**src/rtl/ucie_ctl_param_negotiator.sv**
```systemverilog
// Adapter parameter negotiation: advertise local caps over sideband, capture the remote
// SB_ADV_CAP_ADAPTER payload, evaluate compatibility and report done/fail to the CNTL FSM.
module ucie_ctl_param_negotiator #(
    parameter int unsigned TIMEOUT_CYCLES = 1024,
    parameter int unsigned CNT_W          = $clog2(TIMEOUT_CYCLES)
) (
    input  logic        i_clk,
    input  logic        i_rst,
    input  logic        i_start,
    input  logic        i_clear,
    input  logic [2:0]  i_local_protocol,
    input  logic [3:0]  i_local_format,
    output logic        o_sb_tx_valid,
    output logic [4:0]  o_sb_tx_msg,
    output logic [15:0] o_sb_tx_data,
    input  logic        i_sb_tx_ready,
    input  logic        i_sb_rx_valid,
    input  logic [4:0]  i_sb_rx_msg,
    input  logic [15:0] i_sb_rx_data,
    output logic        o_busy,
    output logic        o_done,
    output logic        o_fail,
    output logic [2:0]  o_neg_protocol,
    output logic [3:0]  o_neg_format
);

    localparam logic [4:0] SB_ADV_CAP_ADAPTER = 5'b00000;
    localparam logic [3:0] RAW_FORMAT         = 4'b0001;

    typedef enum logic [2:0] {
        IDLE, SEND_CAP, WAIT_CAP, EVAL, DONE, FAIL
    } state_e;

    state_e             state_q, state_d;
    logic [CNT_W-1:0]   cnt_q, cnt_d;
    logic               cap_vld_q, cap_vld_d;
    logic [2:0]         rem_proto_q, rem_proto_d, loc_proto_q, loc_proto_d;
    logic [3:0]         rem_fmt_q, rem_fmt_d, loc_fmt_q, loc_fmt_d;
    logic               tx_valid_q, tx_valid_d;
    logic [6:0]         tx_data_q, tx_data_d;
    logic               busy_q, busy_d, done_q, done_d, fail_q, fail_d;
    logic [2:0]         neg_proto_q, neg_proto_d;
    logic [3:0]         neg_fmt_q, neg_fmt_d;

    logic rx_cap, have_cap, eval_ok;
    logic rx_data_unused;

    assign rx_data_unused = ^i_sb_rx_data[15:7];

    always_comb begin
        state_d     = state_q;
        cnt_d       = cnt_q;
        cap_vld_d   = cap_vld_q;
        rem_proto_d = rem_proto_q;
        rem_fmt_d   = rem_fmt_q;
        loc_proto_d = loc_proto_q;
        loc_fmt_d   = loc_fmt_q;
        neg_proto_d = neg_proto_q;
        neg_fmt_d   = neg_fmt_q;

        rx_cap = i_sb_rx_valid && (i_sb_rx_msg == SB_ADV_CAP_ADAPTER) &&
                 ((state_q == SEND_CAP) || (state_q == WAIT_CAP));
        // A cap arriving this cycle counts as present, so it beats the timeout.
        have_cap = cap_vld_q || rx_cap;
        if (rx_cap && !cap_vld_q) begin
            cap_vld_d   = 1'b1;
            rem_proto_d = i_sb_rx_data[2:0];
            rem_fmt_d   = i_sb_rx_data[6:3];
        end

        eval_ok = (rem_proto_q == loc_proto_q) &&
                  (loc_proto_q inside {3'b111, 3'b000, 3'b011}) &&
                  (loc_fmt_q == RAW_FORMAT) && (rem_fmt_q == RAW_FORMAT);

        case (state_q)
            IDLE: begin
                if (i_start) begin
                    state_d     = SEND_CAP;
                    loc_proto_d = i_local_protocol;
                    loc_fmt_d   = i_local_format;
                end
            end
            SEND_CAP: begin
                if (i_sb_tx_ready) begin
                    state_d = have_cap ? EVAL : WAIT_CAP;
                    cnt_d   = '0;
                end
            end
            WAIT_CAP: begin
                cnt_d = cnt_q + CNT_W'(1);
                if (have_cap) begin
                    state_d = EVAL;
                end else if (cnt_q == CNT_W'(TIMEOUT_CYCLES - 1)) begin
                    state_d = FAIL;
                end
            end
            EVAL: begin
                if (eval_ok) begin
                    state_d     = DONE;
                    neg_proto_d = loc_proto_q;
                    neg_fmt_d   = loc_fmt_q;
                end else begin
                    state_d     = FAIL;
                    neg_proto_d = '0;
                    neg_fmt_d   = '0;
                end
            end
            DONE, FAIL: begin
                if (i_clear) begin
                    state_d     = IDLE;
                    cap_vld_d   = 1'b0;
                    neg_proto_d = '0;
                    neg_fmt_d   = '0;
                end
            end
            default: state_d = IDLE;
        endcase

        // Outputs are registered from the next state so they align with it.
        tx_valid_d = (state_d == SEND_CAP);
        tx_data_d  = (state_d == SEND_CAP) ? {loc_fmt_d, loc_proto_d} : '0;
        busy_d     = (state_d == SEND_CAP) || (state_d == WAIT_CAP) || (state_d == EVAL);
        done_d     = (state_d == DONE);
        fail_d     = (state_d == FAIL);
    end

    always_ff @(posedge i_clk) begin
        if (i_rst) begin
            state_q     <= IDLE;
            cnt_q       <= '0;
            cap_vld_q   <= 1'b0;
            rem_proto_q <= '0;
            rem_fmt_q   <= '0;
            loc_proto_q <= '0;
            loc_fmt_q   <= '0;
            tx_valid_q  <= 1'b0;
            tx_data_q   <= '0;
            busy_q      <= 1'b0;
            done_q      <= 1'b0;
            fail_q      <= 1'b0;
            neg_proto_q <= '0;
            neg_fmt_q   <= '0;
        end else begin
            state_q     <= state_d;
            cnt_q       <= cnt_d;
            cap_vld_q   <= cap_vld_d;
            rem_proto_q <= rem_proto_d;
            rem_fmt_q   <= rem_fmt_d;
            loc_proto_q <= loc_proto_d;
            loc_fmt_q   <= loc_fmt_d;
            tx_valid_q  <= tx_valid_d;
            tx_data_q   <= tx_data_d;
            busy_q      <= busy_d;
            done_q      <= done_d;
            fail_q      <= fail_d;
            neg_proto_q <= neg_proto_d;
            neg_fmt_q   <= neg_fmt_d;
        end
    end

    assign o_sb_tx_valid  = tx_valid_q;
    assign o_sb_tx_msg    = SB_ADV_CAP_ADAPTER;
    assign o_sb_tx_data   = {9'b0, tx_data_q};
    assign o_busy         = busy_q;
    assign o_done         = done_q;
    assign o_fail         = fail_q;
    assign o_neg_protocol = neg_proto_q;
    assign o_neg_format   = neg_fmt_q;

endmodule

```
**config.mk**
```make
export PLATFORM = ihp-sg13g2
export DESIGN_NAME = ucie_ctl_param_negotiator
export DESIGN_NICKNAME = d
export VERILOG_FILES = /design/src/rtl/ucie_ctl_param_negotiator.sv
export SDC_FILE = /design/constraint.sdc
export NUM_CORES = 1
export LEC_CHECK = 0
export BUFFER_PORTS_ARGS = -buffer_cell sg13g2_buf_2
export CORE_ASPECT_RATIO = 1.75
export CORE_MARGIN = 35
export CORE_UTILIZATION = 45
export CTS_CLUSTER_DIAMETER = 100
export DETAILED_ROUTE_END_ITERATION = 7
export GPL_TIMING_DRIVEN = 0
export PLACE_DENSITY = 0.7
export SLEW_MARGIN = 0
export SYNTH_ARGS = -nofsm -noshare
export SYNTH_HDL_FRONTEND = slang
export SYNTH_SLANG_ARGS = --single-unit
export TNS_END_PERCENT = 50
```
**constraint.sdc**
```tcl
create_clock -name i_clk -period 1.5 [get_ports i_clk]
set_clock_uncertainty 0.1 [all_clocks]
set_input_delay 0.225 -clock i_clk [delete_from_list [all_inputs] [get_ports i_clk]]
set_output_delay 0.225 -clock i_clk [all_outputs]
set_load 0.02 [all_outputs]
```
## After elaboration in Yosys (flattened, before gate mapping)

Cells that the tools add are included.

| storage, ports and cells | value |
|---|---|
| register bits | 46 |
| word-level logic and storage cells | 78 |
| input bits | 34 |
| output and inout port bits | 32 |

| operators by class | value |
|---|---|
| muxes and demuxes | 23 |
| bitwise logic cells | 1 |
| add/subtract/negate cells | 1 |
| equal/unequal tests | 18 |
| reductions and logical operators | 21 |

Operator list:

| cell | number |
|---|---|
| $mux 3 | 9 |
| $pmux 10 s2 | 1 |
| $mux 4 | 4 |
| $eq 3x2->1 const B | 5 |
| $eq 3x3->1 const B | 5 |
| $pmux 3 s5 | 1 |
| $add 10x1->10 const B | 1 |
| $eq 10x10->1 const B | 1 |
| $mux 10 | 1 |
| $eq 4x1->1 const B | 2 |
| $pmux 4 s2 | 1 |
| $eq 3x1->1 const B | 2 |
| $logic_and 1x1->1 | 6 |
| $logic_not 3->1 | 2 |
| $pmux 3 s2 | 1 |
| $logic_not 5->1 | 1 |
| $mux 1 | 5 |
| $logic_or 1x1->1 | 4 |
| $ne 2x2->1 const B | 2 |
| $reduce_and 2->1 | 2 |
| $reduce_bool 2->1 | 2 |
| $reduce_or 2->1 | 2 |
| $eq 3x3->1 | 1 |
| $reduce_bool 3->1 | 1 |
| 2 further kinds | 2 |

## Longest topological paths before layout

Gate-level depths: netlist of the first run.

| logic depth | value |
|---|---|
| word-level depth | 10 |
| mapped depth | 7 |
| mapped depth without buffers | 5 |

## Least setup slack after synthesis of the first run

No wires, ideal clock.

| path | value |
|---|---|
| kind | register -> register |
| start | reg cnt_q[0] |
| end | reg done_q (netlist: o_done) |
| required time | 1.280 ns |
| arrival time | 0.984 ns |
| setup time | 0.120 ns |
| setup slack | 0.296 ns |
| period minus slack after synthesis | 1.204 ns |
| buffers on the path | 0 |
| cell stages (with the launch flop) | 6 |
| cell sequence | dfrbpq_1 -> nand3_1 -> nor4_2 -> a21oi_1 -> o21ai_1 -> and4_1 |

| between the ends | value |
|---|---|
| word-level cells in the longest chain between the ends | 5 |

Ends and longest elaborated chain:

| item | RTL line | source |
|---|---|---|
| start: declaration | 35 | `logic [CNT_W-1:0] cnt_q, cnt_d;` |
| start signal: assignment | 145 | `cnt_q <= cnt_d;` |
| $eq 10x10->1 | 93 | `end else if (cnt_q == CNT_W'(TIMEOUT_CYCLES - 1)) begin` |
| $mux 3 | 93 |  |
| $mux 3 | 91 | `if (have_cap) begin` |
| $pmux 3 s5 | 75 | `case (state_q)` |
| $eq 3x3->1 | 123 | `done_d = (state_d == DONE);` |
| end signal: assignment | 154 | `done_q <= done_d;` |
| end: declaration | 41 | `logic busy_q, busy_d, done_q, done_d, fail_q, fail_d;` |

No other way between the ends.
A chain may end at the register's enable or synchronous reset.

## Worst setup path after layout of the first run

| path | value |
|---|---|
| start | reg state_q[0] |
| end | reg cnt_q[5] |

| between the ends | value |
|---|---|
| word-level cells in the longest chain between the ends | 3 |
| elaborated cells between the ends (all ways) | 6 |
| classes of those cells | eq/ne: 3; mux: 1; reduce/logical: 2 |

Ends and longest elaborated chain:

| item | RTL line | source |
|---|---|---|
| start: declaration | 34 | `state_e state_q, state_d;` |
| start signal: assignment | 144 | `state_q <= state_d;` |
| $eq 3x1->1 / $eq 3x2->1 (equally long branches) | 75 |  |
| $ne 2x2->1 (no source line) / $reduce_bool 2->1 (equally long branches) | -- |  |
| $reduce_and 2->1 (no source line) | -- |  |

Several ways; a longest one is shown, not always the timed one.

==> reports/metrics.cfg, run 1 <==
[die]
total_die_area_mm2=0.0269
dieWidth_um=140
placement_rows=31
initial_standard_cell_utilization_of_the_core_pct=47.1
tap_cell_count=0
io_pins=66
floorplan.core_area_mm2=0.00816
die_y_um=192

[final_layout]
post_layout_nonfiller_instances=355
antenna-diode-count=0
final_layout_size_suffix_gt1_share_pct=16.6
final_nets=385
nFillCells=467
layout-area-overhead-vs-synth_pct=27.1

[sta]
setup_violations=0
min_period_over_period_pct=93.8
hold_viol_final=0
report.final.slew_viol_count=0
final_critical_path_setup_slack_ps=92.6
worst_pin_slew_ps=291
fanout_violations=0
slew_headroom_pct=88.4
finalCriticalPeriod_ps=1410
fin_tns_setup_ps=0
fmaxAchievable_mhz=711
rsz0062_at_grt=true

[worst_setup_path]
worstPathMaxFanout=8
cp_data_arrival_time_ps=1410
timing.critical_path.from_type=register
timing.critical_path.to_type=register
setup.worst_path.class=reg2reg
worst-endpoint-required_ps=1500
worstPathCellList=buf_4, buf_2, nand2b_2, or2_1, buf_1, buf_1, nor2_1, nand3b_1, a21oi_1
worst_path_most_repeated_cell=sg13g2_buf_1
critical_path.slowest_cell=sg13g2_dfrbpq_1
timing.critical_path.slowest_cell_delay_ps=180

[clock_network]
cts-root-to-sink-buffers=2
cts-root-buf=sg13g2_buf_4
cts_tree=built
htree_num_levels=3
clock_latency_ps=230
clock_transition_at_the_register_clock_pins_on_the_worst_setup_and_hold_paths_after_cts_ps=50
clkSinkCount=42
hold_buffers=0
numCtsBuffers=9

[detailed_routing]
vias=1816
drt_wl_total_um=8450
detail_route.vias_per_cell=5.12
drc=0
drt.antenna.violating_nets=0
first_iter_violations=85
drt_pre_antenna_iters=4
avgRoutedWirePerCell_um=23.8

[global_route]
number_of_global_route_vias_before_repair=1722
grt_max_degree=9
grt.overflow.total=0
grt_pass1_wl_um=12400
global_route.usage.total_pct=4.29
antenna_violations_before_repair=0

[power_and_ir_drop]
p_leak_nw=220
vdd.ir_drop.worst_mv=3.72
power.share.switching_pct=17.5
total_switching_power_w=0.000400
power.clock.fraction_pct=21.6
power_density_mw_per_mm2=469
comb_power_share_pct=9.7
power.share.sequential_pct=68.7
p_int_w=0.00189

[synth]
synth_seq_area_share_pct=53.6
synth_seq_cells=42
synth-warning-count=1
ys_types=28
synthesized_area_mm2=0.00384
syn_inst=232
synth_top_flop_cell=sg13g2_dfrbpq_1
synth.avg_cell_area_um2=16.6

[place]
dp_slack_ps=-50.8
hpwlAfterDp_um=6960
io_buffer_count=39
gp_congestion=0.494
dp_cells=337

[min_path]
class_of_the_tightest_hold_or_removal_check=in2reg

[status]
outcome=finished, final reports clean

[run]
drv_cap=0

power groups by stage:
stage	clock, W	combinational (W)	sequential [W]
final	0.000495	0.000222	0.00157
after global routing	0.000554	0.000246	0.00157
after CTS	0.000514	0.000215	0.00157
after detailed placement	0	0.000214	0.00159
after global placement	0	0.000206	0.00159
after floorplan	0	0.000140	0.00160
worst paths after layout:
check	end	start	depth (start not counted)	slack (ps)
min	rem_proto_q[2]	i_sb_rx_data[2]	3	60
max reg2reg	cnt_q[5]	state_q[0]	9	90
min reg2reg	o_neg_protocol[1]	o_neg_protocol[1]	2	210
max	cnt_q[5]	state_q[0]	9	90
flip-flops by register name (all words and copies together), names as in the netlist:
signal and flops:
o_sb_tx_valid 1, o_fail 1, o_busy 1, o_neg_protocol 2
tx_data_q 7, rem_proto_q 3, loc_fmt_q 4, o_done 1
cnt_q 10, loc_proto_q 3, o_neg_format 1, state_q 3
cap_vld_q 1, rem_fmt_q 4
synthesized netlist by cell type (2+ instances only):
master,n,share of area (%)
sg13g2_nor3_1,8,1.9
sg13g2_and2_1,10,2.4
sg13g2_nand4_1,6,1.7
sg13g2_nor4_1,2,0.57
sg13g2_a21o_1,3,0.99
sg13g2_nor2b_1,12,2.8
sg13g2_inv_1,9,1.3
sg13g2_and4_1,2,0.76
sg13g2_nand2_1,14,2.6
sg13g2_o21ai_1,20,4.7
sg13g2_or2_1,2,0.47
sg13g2_dfrbpq_1,42,54
sg13g2_buf_4,2,0.76
sg13g2_nand3_1,5,1.2
sg13g2_nor2_1,11,2.1
sg13g2_buf_1,25,4.7
sg13g2_a221oi_1,3,1.1
sg13g2_a21oi_1,27,6.4
sg13g2_mux2_1,7,3.3
sg13g2_nor4_2,2,1.1
sg13g2_nand2b_1,9,2.1
sg13g2_or4_1,2,0.76
sg13g2_nand3b_1,4,1.3
layout by cell type (no fill, tap or decap):
master           Yosys  routed
sg13g2_dfrbpq_1     42      42
sg13g2_tiehi         1      42
sg13g2_buf_2         0      42
sg13g2_buf_1        25      33
sg13g2_a21oi_1      27      26
sg13g2_o21ai_1      20      20
sg13g2_tielo         1      17
sg13g2_inv_1         9      15
sg13g2_nand2_1      14      14
sg13g2_buf_4         2      12
sg13g2_nor2b_1      12      12
sg13g2_nor2_1       11      11
sg13g2_and2_1       10      10
sg13g2_nand2b_1      9       8
sg13g2_nor3_1        8       8
sg13g2_mux2_1        7       7
sg13g2_nand4_1       6       6
sg13g2_nand3_1       5       5
sg13g2_nand3b_1      4       4
sg13g2_a21o_1        3       3
sg13g2_a221oi_1      3       3
sg13g2_or4_1         2       2
sg13g2_nor4_2        2       2
sg13g2_and4_1        2       2
sg13g2_nor4_1        2       2
sg13g2_or2_1         2       2
sg13g2_xnor2_1       1       1
sg13g2_nor2_2        1       1
sg13g2_nand2b_2      0       1
sg13g2_a21oi_2       0       1
sg13g2_a22oi_1       1       1
worst max-delay path, delay by kind of cell, from the launching register on:
family                 cells  cell delay, ps
AND/OR/NAND/NOR            4             530
buffers and inverters      4             400
AO/OA/AOI/OAI              1              80
flip-flops                 1             180
final cells by class:
type | instances | area [µm²] | area share, %
Clock buffer | 9 | 131 | 2.68
Multi-Input combinational cell | 152 | 1520 | 31.1
Buffer | 27 | 210 | 4.31
Tie cell | 59 | 428 | 8.77
Timing Repair Buffer | 51 | 454 | 9.29
Sequential cell | 42 | 2060 | 42.1
Inverter | 9 | 49.0 | 1.00
Clock inverter | 6 | 32.7 | 0.669
metrics by stage:
stage | hold slack (ps) | total power [W] | utilization (%) | instance area, µm²
2_1_floorplan | 183 | 0.00174 | - | 4250
3_3_place_gp | 187 | 0.00180 | 56.5 | 4610
3_5_place_dp | 197 | 0.00181 | 57.3 | 4670
4_1_cts | 55.3 | 0.00230 | 59.3 | 4840
5_1_grt | 50.5 | 0.00237 | 59.9 | 4880
6_report | 63.3 | 0.00229 | 59.9 | 4880
routing by layer:
metal	part of all wire, %	GRT usage, %	wire length, µm	vias up
Metal5	0	0	0	-
Metal4	2.6	0	221	0
Metal3	36	5.64	3080	45
Metal2	61	12.3	5140	768
Metal1	-	-	-	1003
logic make-up after synthesis:
group	after synthesis	synth area share (%)
compound gates	54	13.5
xor+xnor	1	0.378
buf+inv	36	6.75
flops	42	53.6
mux	7	3.31
other cells	2	0.378
simple gates	90	22.1
what timing repair did:
item / CTS / global route
setup endpoints to repair: 9 / 20
setup buffers: 0 / 3
pin swaps: 1 / 1
endpoints found under the hold margin: 0 / 0
resized for setup: 1 / 4
(Power assumes the default switching activity.)
==> inputs of run 2 (changes only) <==
Settings changed: ABC_AREA from default to 1, PLACE_DENSITY 0.7 to 0.71.
==> run 2 against run 1 <==
- cell area decreased by 0.82%
- wire length down 5.9%
- utilization increased by 2.8 points
- via count shrank 1.8%
- critical endpoint is now o_busy
- highest routed layer unchanged
==> reports/metrics.cfg, run 2 <==
[status]
outcome=finished, final reports clean

[clock_network]
numCtsBuffers=9  ; unchanged
clkSinkCount=42  ; unchanged
htree_num_levels=3  ; unchanged
clock_latency_ps=230  ; about the same
cts_tree=built
clock_transition_at_the_register_clock_pins_on_the_worst_setup_and_hold_paths_after_cts_ps=40  ; about the same
hold_buffers=0  ; unchanged
cts-root-buf=sg13g2_buf_4
cts-root-to-sink-buffers=2  ; unchanged

[power_and_ir_drop]
power.share.switching_pct=17.5  ; +0.052 points
p_int_w=0.00187  ; -0.96%
power.clock.fraction_pct=21.4  ; -0.2 points
vdd.ir_drop.worst_mv=6.51  ; +75%
total_switching_power_w=0.000398  ; -0.60%
finalPower_w=0.00227  ; -0.90%
comb_power_share_pct=9.0  ; -0.7 points
power_density_mw_per_mm2=469  ; about the same
p_leak_nw=198  ; -10%
power.share.sequential_pct=69.6  ; +0.9 points

[synth]
post-synth-top-area-fraction_pct=55.7  ; +2.1 points
synth_seq_area_share_pct=55.7  ; +2.1 points
syn_inst=245  ; +5.6%
synth_seq_cells=42  ; unchanged
ys_types=24  ; -14%
ys_top_cells_by_area=sg13g2_dfrbpq_1, sg13g2_nor2_1, sg13g2_a21oi_1
synth.avg_cell_area_um2=15.1  ; -8.9%
synth_top_flop_cell=sg13g2_dfrbpq_1
yosysTopAreaCell=sg13g2_dfrbpq_1
synth.most_common_cell=sg13g2_dfrbpq_1
synth-warning-count=1  ; unchanged
ys_top_cells_by_count=sg13g2_dfrbpq_1, sg13g2_inv_1, sg13g2_nor2_1
synthesized_area_mm2=0.00370  ; -3.8%

[die]
tap_cell_count=0  ; unchanged
dieWidth_um=139  ; -0.95%
placement_rows=30  ; -3.2%
initial_standard_cell_utilization_of_the_core_pct=47.8  ; +0.72 points
die_y_um=190  ; -1.2%
floorplan.core_area_mm2=0.00773  ; -5.2%
io_pins=66  ; unchanged
total_die_area_mm2=0.0263  ; -2.2%

[worst_setup_path]
worst_r2r_endpoint=o_busy
timing.critical_path.from_type=register
worst_r2r_startpoint=cnt_q[0]
timing.critical_path.to_type=register
length_in_cells_of_the_worst_reg_to_reg_path=9  ; unchanged
setup.worst_path.class=reg2reg
worstPathMaxFanout=5  ; -3
worst-endpoint-required_ps=1510  ; about the same
cp_data_arrival_time_ps=1460  ; +50 ps
reg2reg_setup_slack_ps=50  ; -40 ps
setup.worst_path.end=o_busy
timing.critical_path.from=cnt_q[0]

[sta]
fmaxAchievable_mhz=689  ; -3.0%
min_period_over_period_pct=96.7  ; +2.9 points
report.final.slew_viol_count=0  ; unchanged
worst_pin_slew_ps=201  ; -89.3 ps
fanout_violations=0  ; unchanged
slew_headroom_pct=92.0  ; +3.6 points
hold_viol_final=0  ; unchanged
setup_violations=0  ; unchanged
finalCriticalPeriod_ps=1450  ; +43.8 ps

[detailed_routing]
first_iter_violations=81  ; -4.7%
drc=0  ; unchanged
vias=1784  ; -1.8%
avgRoutedWirePerCell_um=20.9  ; -12%
drt.antenna.violating_nets=0  ; unchanged
drt_wl_total_um=7950  ; -5.9%
drt_pre_antenna_iters=4  ; unchanged
detail_route.vias_per_cell=4.68  ; -8.5%

[place]
gp_congestion=0.532  ; +7.7%
hpwlAfterDp_um=6490  ; -6.8%
io_buffer_count=39  ; unchanged

[final_layout]
most_frequent_cells_in_the_layout=sg13g2_buf_1, sg13g2_tiehi, sg13g2_inv_1, sg13g2_dfrbpq_1, sg13g2_buf_2
final_common_cell=sg13g2_buf_1
top_regs=cnt_q: 10 flops, tx_data_q: 7 flops
layout-area-overhead-vs-synth_pct=31.0
largest_register_ff_count=10  ; unchanged
final_nets=411  ; +6.8%
top_register=cnt_q
final_core_util_pct=62.7  ; +2.8 points
antenna-diode-count=0  ; unchanged
final_layout_size_suffix_gt1_share_pct=16.8  ; +0.18 points

[min_path]
class_of_the_tightest_hold_or_removal_check=in2reg

[global_route]
grt_pass1_wl_um=11900  ; -3.9%
global_route.usage.total_pct=4.17  ; -0.13 points
grt_max_degree=9  ; unchanged
number_of_global_route_vias_before_repair=1766  ; +2.6%
grt.overflow.total=0  ; unchanged
antenna_violations_before_repair=0  ; unchanged

[run]
drv_cap=0  ; unchanged

-- run 2: cell count changes in the layout (fill, tap and decap cells not counted), moves of 5 or more --
cell	delta
sg13g2_inv_1	+25
sg13g2_nor2_1	+16
sg13g2_buf_1	+11
sg13g2_nand2_1	+10
sg13g2_and2_1	-7
sg13g2_mux2_1	-7
sg13g2_nor2b_1	-6
sg13g2_a21oi_1	-5
sg13g2_a22oi_1	+5
sg13g2_nand3_1	+5
-- run 2: layer usage --
layer | GRT usage (%) | wire (µm) | vias up
Metal3 | 6.33 | 3290 | 19
Metal4 | 0 | 60 | 0
Metal2 | 10.8 | 4600 | 749
Metal1 | - | - | 1016
Metal5 | 0 | 0 | -
-- run 2: how the worst min path moves through the flow --
| stage | start | endpoint | slack, ps | cells after the start |
|---|---|---|---|---|
| finish | i_sb_rx_data[6] | rem_fmt_q[3] | 60 | 3 |
| global placement | o_neg_format[0] | o_neg_format[0] | 190 | 2 |
| CTS | i_sb_rx_data[6] | rem_fmt_q[3] | 40 | 3 |
| detailed placement | o_neg_format[0] | o_neg_format[0] | 200 | 2 |
| global route | i_sb_rx_data[0] | rem_proto_q[0] | 30 | 3 |
| floorplan | loc_proto_q[2] | o_neg_protocol[2] | 180 | 2 |
-- run 2: logic make-up after synthesis --
logic type,share of synthesized area (%)
buf+inv,10.2
compound gates,12.9
other cells,0.393
simple gates,20.8
flops,55.7
-- run 2: critical path, stage by stage (launching register included) --
cell	delay (ps)
sg13g2_dfrbpq_2	210
sg13g2_nand2_2	80
sg13g2_nor3_2	180
sg13g2_nand4_1	190
sg13g2_nor3_2	150
sg13g2_nand3_1	120
sg13g2_buf_4	120
sg13g2_a21oi_2	70
sg13g2_nand2_1	70
sg13g2_nand2_1	40
-- run 2: power groups by stage --
| stage | clock network, W | registers (W) | logic [W] |
|---|---|---|---|
| 2_1_floorplan | 0 | 0.00161 | 0.000119 |
| 3_3_place_gp | 0 | 0.00160 | 0.000189 |
| 3_5_place_dp | 0 | 0.00160 | 0.000195 |
| 4_1_cts | 0.000507 | 0.00158 | 0.000197 |
| 5_1_grt | 0.000549 | 0.00158 | 0.000231 |
| 6_report | 0.000486 | 0.00158 | 0.000203 |
-- run 2: final cells by class --
cell class	instances	area, µm²
plain buffers	23	174
repair buffers	64	552
clock buffers	9	131
flip-flops and latches	42	2060
inverters	36	203
clock inverters	6	32.7
fillers	426	2890
multi-input cells	142	1260
tie cells	59	428
-- run 2: timing repair --
action,in CTS,in global routing
endpoints found under the setup margin,11,11
pin swaps,2,8
cloned,0,0
resized for setup,2,7
setup buffers,3,16
-- run 2: through the flow --
step / instance area [µm²] / hold WS, ps / TNS, ps / worst slack, ps / cells
floorplan: 4110 / 178 / 0 / 148 / 302
CTS: 4710 / 41.4 / -2.00 / -2.00 / 365
global route: 4840 / 33.2 / -131 / -42.6 / 381
detailed placement: 4510 / 196 / -637 / -124 / 347
global placement: 4460 / 193 / -151 / -79.7 / 341
finish: 4840 / 56.6 / 0 / 48.8 / 381
==> inputs of run 3 (changes only) <==
Settings changed: CORE_ASPECT_RATIO 1.75 to default.
==> run 3 against run 2 <==
- sequential share of layout area grew 0.93 points
- largest cell class unchanged
- power is essentially flat
- clock-buffer cell count is the same
- worst hold slack lost 4.2 ps
- sequential cell count is the same
- clock power grew 1%
- global-route usage shrank 0.069 points
- fmax grew 0.47%
- non-clock buffer count shrank 12
==> reports/metrics.cfg, run 3 (synthesis results as in run 2) <==
[clock_network]
clock_latency_ps=230  ; about the same
hold_buffers=0  ; unchanged
cts-root-buf=sg13g2_buf_4
htree_num_levels=3  ; unchanged
numCtsBuffers=9  ; unchanged
clkSinkCount=42  ; unchanged
cts_tree=built
clock_transition_at_the_register_clock_pins_on_the_worst_setup_and_hold_paths_after_cts_ps=50  ; about the same
cts-root-to-sink-buffers=2  ; unchanged

[worst_setup_path]
worstPathCellList=nand2_2, nor3_2, nand4_1, nor3_2, nand3_1, buf_4, nor2_1, nor2b_1, nand2_1, nand2_1
timing.critical_path.slowest_cell_delay_ps=220  ; about the same
timing.critical_path.from_type=register
timing.critical_path.to_type=register
worst-endpoint-required_ps=1510  ; about the same
kind_of_cell_adding_the_most_delay_to_the_critical_path=simple AND/OR/NAND/NOR gates
setup.worst_path.class=reg2reg
cp_data_arrival_time_ps=1460  ; about the same
crit_buf_inv=1  ; unchanged
critical_path.slowest_cell=sg13g2_dfrbpq_2
worstPathMaxFanout=5  ; unchanged

[sta]
hold_viol_final=0  ; unchanged
setup_violations=0  ; unchanged
worst_pin_slew_ps=185  ; -16.0 ps
min_period_over_period_pct=96.3  ; -0.46 points
final_critical_path_setup_slack_ps=55.7  ; +6.86 ps
fin_worst_hold_slack_ps=52.4  ; -4.24 ps
fmaxAchievable_mhz=692  ; +0.47%
finalCriticalPeriod_ps=1440  ; -6.86 ps
fanout_violations=0  ; unchanged
report.final.slew_viol_count=0  ; unchanged
slew_headroom_pct=92.6  ; +0.64 points

[power_and_ir_drop]
power_density_mw_per_mm2=479  ; +2.2%
p_leak_nw=207  ; +4.9%
vdd.ir_drop.worst_mv=4.50  ; -31%

[final_layout]
layout-area-overhead-vs-synth_pct=28.2
final_common_cell=sg13g2_tiehi
register_area_mm2=0.00206  ; unchanged
top_regs=cnt_q: 10 flops, tx_data_q: 7 flops
antenna-diode-count=0  ; unchanged
final_nets=399  ; -2.9%
most_frequent_cells_in_the_layout=sg13g2_tiehi, sg13g2_inv_1, sg13g2_dfrbpq_1, sg13g2_buf_2, sg13g2_buf_1
multi_input_area_mm2=0.00125  ; -0.58%
finalInstanceArea_mm2=0.00474  ; -2.1%
nFillCells=449  ; +5.4%
final_core_util_pct=60.4  ; -2.2 points
largest_register_ff_count=10  ; unchanged
top_register=cnt_q
post_layout_nonfiller_instances=369  ; -3.1%
final_layout_size_suffix_gt1_share_pct=16.3  ; -0.54 points

[global_route]
number_of_global_route_vias_before_repair=1763  ; -0.17%
grt_pass1_wl_um=11500  ; -3.2%
global_route.usage.total_pct=4.10  ; -0.069 points
grt_max_degree=9  ; unchanged
antenna_violations_before_repair=0  ; unchanged
grt.overflow.total=0  ; unchanged

[run]
drv_cap=0  ; unchanged

[place]
dp_cells=347  ; unchanged
gp_congestion=0.498  ; -6.5%
hpwlAfterDp_um=6330  ; -2.5%
dp_slack_ps=-74.0  ; +50.1 ps
io_buffer_count=39  ; unchanged
dpl_cell_area_mm2=0.00451  ; unchanged

[die]
die_y_um=161  ; -15%
initial_standard_cell_utilization_of_the_core_pct=47.1  ; -0.71 points
placement_rows=23  ; -23%
floorplan.core_area_mm2=0.00785  ; +1.5%
total_die_area_mm2=0.0258  ; -1.9%
tap_cell_count=0  ; unchanged
dieWidth_um=161  ; +16%
io_pins=66  ; unchanged

[detailed_routing]
vias=1762  ; -1.2%
dr.max_layer_used=Metal4
detailroute.wirelength.metal4_um=226  ; +280%
drc=0  ; unchanged
routed-wl-metal3_um=3060  ; -7.1%
avgRoutedWirePerCell_um=20.9  ; +0.34%
drt_pre_antenna_iters=4  ; unchanged
detail_route.vias_per_cell=4.78  ; +2.0%
drt_wl_total_um=7720  ; -2.8%
metal2_wire_length_um=4440  ; -3.4%
first_iter_violations=107  ; +32%
drt.antenna.violating_nets=0  ; unchanged

[status]
outcome=finished, final reports clean

[min_path]
class_of_the_tightest_hold_or_removal_check=in2reg

[run 3: cell types whose count changed in the layout (fill, tap and decap cells not counted)]
cell            before  now
sg13g2_buf_1        44   34
sg13g2_buf_2        40   39
sg13g2_buf_4        12   11
sg13g2_nand2_1      24   25
sg13g2_nand2_2       3    2
sg13g2_nor2_1       27   28
sg13g2_nor2_2        2    1
[run 3: final timing paths]
kind | startpoint | end | slack (ps) | depth (start not counted)
hold / removal | i_sb_rx_data[4] | rem_fmt_q[1] | 50 | 3
hold reg to reg | o_neg_format[0] | o_neg_format[0] | 210 | 2
setup / recovery | cnt_q[0] | o_busy | 60 | 10
setup reg to reg | cnt_q[0] | o_busy | 60 | 10
[run 3: report_power, final]
part           total [W]  switching (W)  internal (W)
Clock           0.000491       0.000258      0.000232
Combinational   0.000198       0.000127     0.0000708
Sequential       0.00158      0.0000138       0.00157
[run 3: area by class of cell]
class	count	area share [%]
clock buffers	9	2.76
inverters	36	4.29
tie cells	59	9.04
flip-flops and latches	42	43.5
plain buffers	23	3.68
clock inverters	6	0.689
multi-input cells	142	26.5
repair buffers	52	9.61
[run 3: worst register-to-register path, delay by kind of cell, from the launching register on]
family / cells / stage delay [ps]
buffers and inverters: 1 / 110
AND/OR/NAND/NOR: 9 / 900
flip-flops: 1 / 220
[run 3: metrics by stage]
stage | setup TNS [ps] | total power [W]
2_1_floorplan | 0 | 0.00173
3_3_place_gp | -29.2 | 0.00178
3_5_place_dp | -178 | 0.00179
4_1_cts | -27.1 | 0.00228
5_1_grt | -64.1 | 0.00235
6_report | 0 | 0.00227
[run 3: per-layer routing]
metal   track usage [%]  vias to the layer above
Metal5                0                        -
Metal4                0                        0
Metal3             5.78                       37
Metal2             11.2                      736
Metal1                -                      989
[run 3: repair_timing]
item                                    4_1_cts  5_1_grt
setup buffers                                 1        6
gates resized for setup                       1        3
pin swaps                                     1        4
endpoints found under the setup margin        7       10
